[src/rtl/mul_div_pkg.sv]
// Types and helpers shared by the M-extension multiply/divide datapath.
package mul_div_pkg;

  localparam int XLEN      = 32;
  localparam int MAX_TAG_W = 16;

  typedef enum logic [1:0] {
    MODE_MUL    = 2'b00,
    MODE_MULH   = 2'b01,
    MODE_MULHSU = 2'b10,
    MODE_MULHU  = 2'b11
  } mode_t;

  // Tag is carried at its widest legal size; the top slices it back to TAG_W.
  typedef struct packed {
    logic [2*XLEN-1:0]    acc;
    logic [2*XLEN-1:0]    mcand;
    logic [XLEN-1:0]      mplier;
    logic                 neg;
    mode_t                mode;
    logic [MAX_TAG_W-1:0] tag;
    logic                 valid;
  } mul_stage_t;

  function automatic logic s_is_signed(input mode_t m);
    return (m == MODE_MULH) || (m == MODE_MULHSU);
  endfunction

  function automatic logic t_is_signed(input mode_t m);
    return (m == MODE_MULH);
  endfunction

  // 0x80000000 maps onto itself, which is the correct unsigned magnitude.
  function automatic logic [XLEN-1:0] magnitude(input logic [XLEN-1:0] x,
                                                input logic            is_signed);
    return (is_signed && x[XLEN-1]) ? (~x + {{(XLEN-1){1'b0}}, 1'b1}) : x;
  endfunction

endpackage

[src/rtl/mul_stage.sv]
// One combinational shift-add step retiring STAGE_BITS multiplier bits.
module mul_stage
  import mul_div_pkg::*;
#(
  parameter int STAGE_BITS = 4
) (
  input  mul_stage_t stage_i,
  output mul_stage_t stage_o
);

  // Accumulate shifted multiplicand per set bit, then advance both operands.
  always_comb begin
    stage_o = stage_i;
    for (int i = 0; i < STAGE_BITS; i++) begin
      stage_o.acc = stage_o.acc +
                    (stage_i.mplier[i] ? (stage_i.mcand << i) : {(2*XLEN){1'b0}});
    end
    stage_o.mcand  = stage_i.mcand << STAGE_BITS;
    stage_o.mplier = stage_i.mplier >> STAGE_BITS;
  end

endmodule

[src/rtl/mul_pipe.sv]
// Fully pipelined 32x32 multiplier (MUL/MULH/MULHSU/MULHU), fixed NSTAGE-cycle latency.
// Optional feature: define MUL_PIPE_INFLIGHT_EN to add the inflight operation counter.
module mul_pipe
  import mul_div_pkg::*;
#(
  parameter  int STAGE_BITS = 4,
  parameter  int TAG_W      = 4,
  localparam int NSTAGE     = XLEN / STAGE_BITS
) (
  input  logic               clk,
  input  logic               rstn,
  input  logic               enable,
  input  logic [1:0]         mode,
  input  logic [TAG_W-1:0]   tag_in,
  input  logic [XLEN-1:0]    s,
  input  logic [XLEN-1:0]    t,
  output logic               completed,
  output logic [TAG_W-1:0]   tag_out,
  output logic [2*XLEN-1:0]  product,
  output logic [XLEN-1:0]    result
`ifdef MUL_PIPE_INFLIGHT_EN
  ,
  output logic [$clog2(NSTAGE+1)-1:0] inflight
`endif
);

  mul_stage_t        issue;
  mul_stage_t        stage_out [NSTAGE];
  mul_stage_t        pipe_d    [NSTAGE-1];
  mul_stage_t        pipe_q    [NSTAGE-1];
  mul_stage_t        fin;
  logic              s_neg;
  logic              t_neg;
  logic [2*XLEN-1:0] signed_prod;

  logic              completed_d, completed_q;
  logic [TAG_W-1:0]  tag_out_d, tag_out_q;
  logic [2*XLEN-1:0] product_d, product_q;
  logic [XLEN-1:0]   result_d, result_q;

  // Convert the issued operands into the sign-magnitude payload of stage 1.
  always_comb begin
    issue        = '0;
    issue.mode   = mode_t'(mode);
    s_neg        = s_is_signed(issue.mode) & s[XLEN-1];
    t_neg        = t_is_signed(issue.mode) & t[XLEN-1];
    issue.acc    = {(2*XLEN){1'b0}};
    issue.mcand  = {{XLEN{1'b0}}, magnitude(s, s_is_signed(issue.mode))};
    issue.mplier = magnitude(t, t_is_signed(issue.mode));
    issue.neg    = s_neg ^ t_neg;
    issue.tag    = MAX_TAG_W'(tag_in);
    issue.valid  = enable;
  end

  // Stage 1 sees the issue payload; every later stage sees the register before it.
  for (genvar k = 0; k < NSTAGE; k++) begin : g_stage
    mul_stage_t st_in;
    if (k == 0) begin : g_first
      assign st_in = issue;
    end else begin : g_rest
      assign st_in = pipe_q[k-1];
    end
    mul_stage #(
      .STAGE_BITS (STAGE_BITS)
    ) u_stage (
      .stage_i (st_in),
      .stage_o (stage_out[k])
    );
  end

  // Next-state of the inter-stage registers.
  always_comb begin
    for (int k = 0; k < NSTAGE - 1; k++) begin
      pipe_d[k] = stage_out[k];
    end
  end

  // Inter-stage registers; bubbles flow through with valid=0.
  always_ff @(posedge clk or negedge rstn) begin
    if (!rstn) begin
      for (int k = 0; k < NSTAGE - 1; k++) begin
        pipe_q[k] <= '0;
      end
    end else begin
      for (int k = 0; k < NSTAGE - 1; k++) begin
        pipe_q[k] <= pipe_d[k];
      end
    end
  end

  // Re-sign the final accumulator and hold outputs between completions.
  always_comb begin
    fin         = stage_out[NSTAGE-1];
    signed_prod = fin.neg ? (~fin.acc + {{(2*XLEN-1){1'b0}}, 1'b1}) : fin.acc;
    completed_d = 1'b0;
    product_d   = product_q;
    result_d    = result_q;
    tag_out_d   = tag_out_q;
    if (fin.valid) begin
      completed_d = 1'b1;
      product_d   = signed_prod;
      result_d    = (fin.mode == MODE_MUL) ? signed_prod[XLEN-1:0]
                                           : signed_prod[2*XLEN-1:XLEN];
      tag_out_d   = fin.tag[TAG_W-1:0];
    end else begin
      completed_d = 1'b0;
    end
  end

  // Output registers.
  always_ff @(posedge clk or negedge rstn) begin
    if (!rstn) begin
      completed_q <= 1'b0;
      product_q   <= {(2*XLEN){1'b0}};
      result_q    <= {XLEN{1'b0}};
      tag_out_q   <= {TAG_W{1'b0}};
    end else begin
      completed_q <= completed_d;
      product_q   <= product_d;
      result_q    <= result_d;
      tag_out_q   <= tag_out_d;
    end
  end

  assign completed = completed_q;
  assign product   = product_q;
  assign result    = result_q;
  assign tag_out   = tag_out_q;

  // The last stage's shifted operands and tag padding are dead by construction.
  logic unused_tail;
  assign unused_tail = ^{fin.mcand, fin.mplier, fin.tag};

`ifdef MUL_PIPE_INFLIGHT_EN
  localparam int CNT_W = $clog2(NSTAGE + 1);

  logic [CNT_W-1:0] inflight_d, inflight_q;

  // Count issues up and completions down; both together cancel.
  always_comb begin
    inflight_d = inflight_q;
    case ({enable, completed_q})
      2'b10:   inflight_d = (inflight_q == CNT_W'(NSTAGE)) ? inflight_q
                                                           : inflight_q + CNT_W'(1);
      2'b01:   inflight_d = (inflight_q == {CNT_W{1'b0}}) ? inflight_q
                                                          : inflight_q - CNT_W'(1);
      default: inflight_d = inflight_q;
    endcase
  end

  // Inflight counter register.
  always_ff @(posedge clk or negedge rstn) begin
    if (!rstn) begin
      inflight_q <= {CNT_W{1'b0}};
    end else begin
      inflight_q <= inflight_d;
    end
  end

  assign inflight = inflight_q;
`endif

endmodule

[config.mk]
export PLATFORM = asap7
export DESIGN_NAME = mul_pipe
export DESIGN_NICKNAME = d
export VERILOG_FILES = /design/src/rtl/mul_div_pkg.sv /design/src/rtl/mul_stage.sv /design/src/rtl/mul_pipe.sv
export SDC_FILE = /design/constraint.sdc
export NUM_CORES = 2
export LEC_CHECK = 0
export BUFFER_PORTS_ARGS = -buffer_cell BUFx4_ASAP7_75t_R
export CORE_ASPECT_RATIO = 1.1
export CORE_MARGIN = 0.5
export CORE_UTILIZATION = 35
export CORNER = TC
export CTS_CLUSTER_SIZE = 14
export DETAILED_ROUTE_END_ITERATION = 10
export PLACE_DENSITY = 0.63
export SYNTH_ARGS = -nofsm -noshare
export SYNTH_HDL_FRONTEND = slang
export SYNTH_SLANG_ARGS = --single-unit
[constraint.sdc]
# times in ps, capacitances in fF
create_clock -name clk -period 2630 [get_ports clk]
set_clock_uncertainty 15 [all_clocks]
set_input_delay 526 -clock clk [delete_from_list [all_inputs] [get_ports clk]]
set_output_delay 526 -clock clk [all_outputs]
set_load 10 [all_outputs]
==> impl_results.md <==
- Clock Power Share: 9.7%
- Worst path arrival time: 1374 ps
- Fmax: 758.0 MHz
- Layout area overhead: 9.486%
- Area share of the largest cell type after synthesis: 32.88%
- Nets: 8831
- Most common cell in the netlist: INVx1
- Mapped Area: 962.6 um2
- Max_cap viols: 0
- I/O Buffers: 173
- Pwr dens: 3959 nW/um2
- Relative slew slack: 5.905%
- Yosys reg bits: 835
- Largest net degree at the start of global routing: 136
- Seq pwr share: 15.3%
- Antenna viol nets, final: 0
- Boundary Pins: 174
- H-Tree Depth: 3
- P_int: 0.002399 W
- Worst-path cell chain: BUFx4 > OR4x1 > OR4x1 > OR4x1 > OR3x1 > OA21x2 > XOR2x2 > NAND2x1 > FAx1 > INVx1 > FAx1 > XOR2x2 > AND2x2 > AO21x1 > AO21x1 > MAJx2 > OA21x2 > AO21x1 > AO21x1 > MAJx2 > OR3x1 > OA211x2 > XOR2x2
- Via/cell ratio: 6.609
- PostCTS Resize Cnt: 0
- CP peak stage delay: 80 ps
- Most common cell on crit path: AO21x1
- Seq/Total Area, Yosys: 32.88%
- Hold Crit Class: flip-flop to flip-flop
- Cells after Synth: 7170
- Top_reg_cell synth: DFFASRHQNx1
- Critical Path RT: 2685 ps
- CP top delay family: simple AND/OR/NAND/NOR gates
- Startpoint class of the critical path: input pin
- Slew Limit Fails: 0
- First-pass GRT wire length: 29100 um
- Hpwl dp: 15060 um
- Initial Utilization: 35.16%
- Largest fanout on the critical path: 12
- Clock transition at the registers of the reported paths: 13 ps
- Slowest-stage cell, CP: FAx1
- Gp weighted congestion: 0.5745
- Post-synthesis cell type count: 40
- Final period util: 50.16%
- Max rail drop VDD: 0.001618 V
- Cts bufs inserted: 69
- ANT cells: 0
- Fin. Hold Viols: 0
- Kind of critical path: input pin to flip-flop
- Die X: 51.00 um
- Seq. cell area: 316.5 um2
- Clk sink count: 835
- Num rows: 203
- Outcome: complete, no violations
- Vias in the first global route: 56720
- CTS Hold Buffers Added: 0
- Total track usage: 7.744%
- Worst path bufs/invs: 2
- RSZ-0062 raised after global routing: no
- Placed Instances: 8529
- Fin cells: 8608
- Total design power: 0.004173 W
- Logic gate share of total power: 75.0%
- Clk buf depth: 3
- Synth top cells by count: 1672 x INVx1, 957 x NOR2x1, 835 x DFFASRHQNx1
- Post CTS Setup Buffer Count: 0
- DIE HEIGHT: 56.00 um
- Finish-stage setup viols: 0
- Share of post-route cells with drive strength above 1: 26.27%
- Die area: 2856 um2
- Leak: 654.8 nW
- TNS Setup: 0 ps
- Top post-synthesis cells by area: DFFASRHQNx1 33%, FAx1 14%, NOR2x1 8.7%
- Remaining DRCs: 0
- CTS tree: built
- Crit path time final: 1319 ps
- Clock root buffer: BUFx16f
- Drt wl/cell: 2.093 um
- Post-synth top area cell: DFFASRHQNx1
- Avg Synthesized Cell Area: 0.1343 um2
- CP Capture Type: flip-flop
- Fill count: 13010
- Global route overflow: 0
- Multi-input gate area: 558.3 um2
- WHS: 23.21 ps
- Worst-margin pin slew: 301.1 ps
- Iteration-0 DRC Markers: 1502
- NetSw: 0.001773 W
- Synth warn: 1
- Sw Ratio: 42.50%
- Placeable Area: 2738 um2
- Vias: 56890
- Pre-antenna DRT Iters: 4
- Clock latency on the worst-skew pair: 97 ps
- Post-synth ARST share: 100.0%
- Final WL: 18020 um
[power groups by stage]
stage,clock [W],combinational (W),sequential (W)
4_1_cts,0.000412,0.00314,0.000641
5_1_grt,0.000425,0.00327,0.000647
3_5_place_dp,0,0.00314,0.000648
3_3_place_gp,0,0.00312,0.000647
6_report,0.000405,0.00313,0.000640
2_1_floorplan,0,0.00281,0.000624
[sequential cells by signal, summed over array words and instances, names as in the netlist]
signal         flops
g_stage.st_in    734
result            32
product           64
tag_out            4
completed          1
[cell usage in the layout, fill, tap and decap left out, types with 85 or more instances in the layout]
| cell type | Yosys | final |
|---|---|---|
| INVx1 | 1672 | 1671 |
| NOR2x1 | 957 | 957 |
| DFFASRHQNx1 | 835 | 835 |
| TIEHIx1 | 1 | 835 |
| FAx1 | 665 | 665 |
| XNOR2x2 | 429 | 429 |
| XOR2x2 | 340 | 340 |
| NAND2x1 | 300 | 300 |
| MAJx2 | 288 | 288 |
| OR2x2 | 244 | 244 |
| AO21x1 | 238 | 238 |
| OA21x2 | 212 | 212 |
| AND2x2 | 201 | 201 |
| BUFx4 | 0 | 172 |
| AND3x1 | 88 | 88 |
| OR3x1 | 85 | 85 |
[final cells by class]
| class | instances | area share, % |
|---|---|---|
| multi-input cells | 4462 | 52.98 |
| flip-flops and latches | 835 | 30.03 |
| inverters | 1672 | 6.940 |
| tie cells | 835 | 3.465 |
| clock buffers | 72 | 2.841 |
| repair buffers | 218 | 2.144 |
| well taps | 508 | 1.406 |
| clock inverters | 6 | 0.1937 |
[stage by stage]
| step | util [%] | worst slack (ps) | area (um2) |
|---|---|---|---|
| floorplan | - | 1319 | 999.1 |
| global placement | 37.31 | 1227 | 1022 |
| detailed placement | 37.31 | 1218 | 1022 |
| CTS | 38.48 | 1321 | 1053 |
| global route | 38.50 | 1293 | 1054 |
| finish | 38.50 | 1311 | 1054 |
[per-layer routing]
metal / track usage, % / wire length, um / vias up
M6: 0 / 0 / 0
M3: 19.10 / 10710 / 1870
M7: 0 / 0 / -
M2: 15.80 / 6081 / 33720
M4: 1.107 / 908 / 217
M5: 0.9989 / 316 / 0
M1: - / - / 21090
[kinds of logic (layout without fill, tap and decap cells)]
group | after synthesis | count (layout) | synth area share (%)
fa+ha+maj | 953 | 953 | 18.03
compound gates | 728 | 728 | 8.497
simple gates | 2012 | 2012 | 18.66
xor+xnor | 769 | 769 | 12.81
buf+inv | 1872 | 1968 | 9.112
other cells | 1 | 835 | 0.004544
flops | 835 | 835 | 32.88
[worst reg2reg max path: cells and delay by family (launching register included)]
family / cells / stage delay (ps)
AOI/OAI and AO/OA: 5 / 164
xor gates and xnor gates: 3 / 115
adders and majority gates: 4 / 215
buffers and inverters: 3 / 91
DFF: 1 / 54
and+or+nand+nor: 7 / 346
[worst paths after layout]
check,startpoint,end,slack (ps),depth (start not counted)
setup / recovery,s[0],g_stage[1].st_in[149],1311,23
hold / removal,g_stage[2].st_in[41],g_stage[3].st_in[37],23,1
setup reg to reg,g_stage[7].st_in[20],result[31],1618,22
hold reg to reg,g_stage[2].st_in[41],g_stage[3].st_in[37],23,1
max in group asynchronous,rstn,g_stage[1].st_in[77],1749,4
min in group asynchronous,rstn,completed,420,1
(Power assumes the default switching activity.)
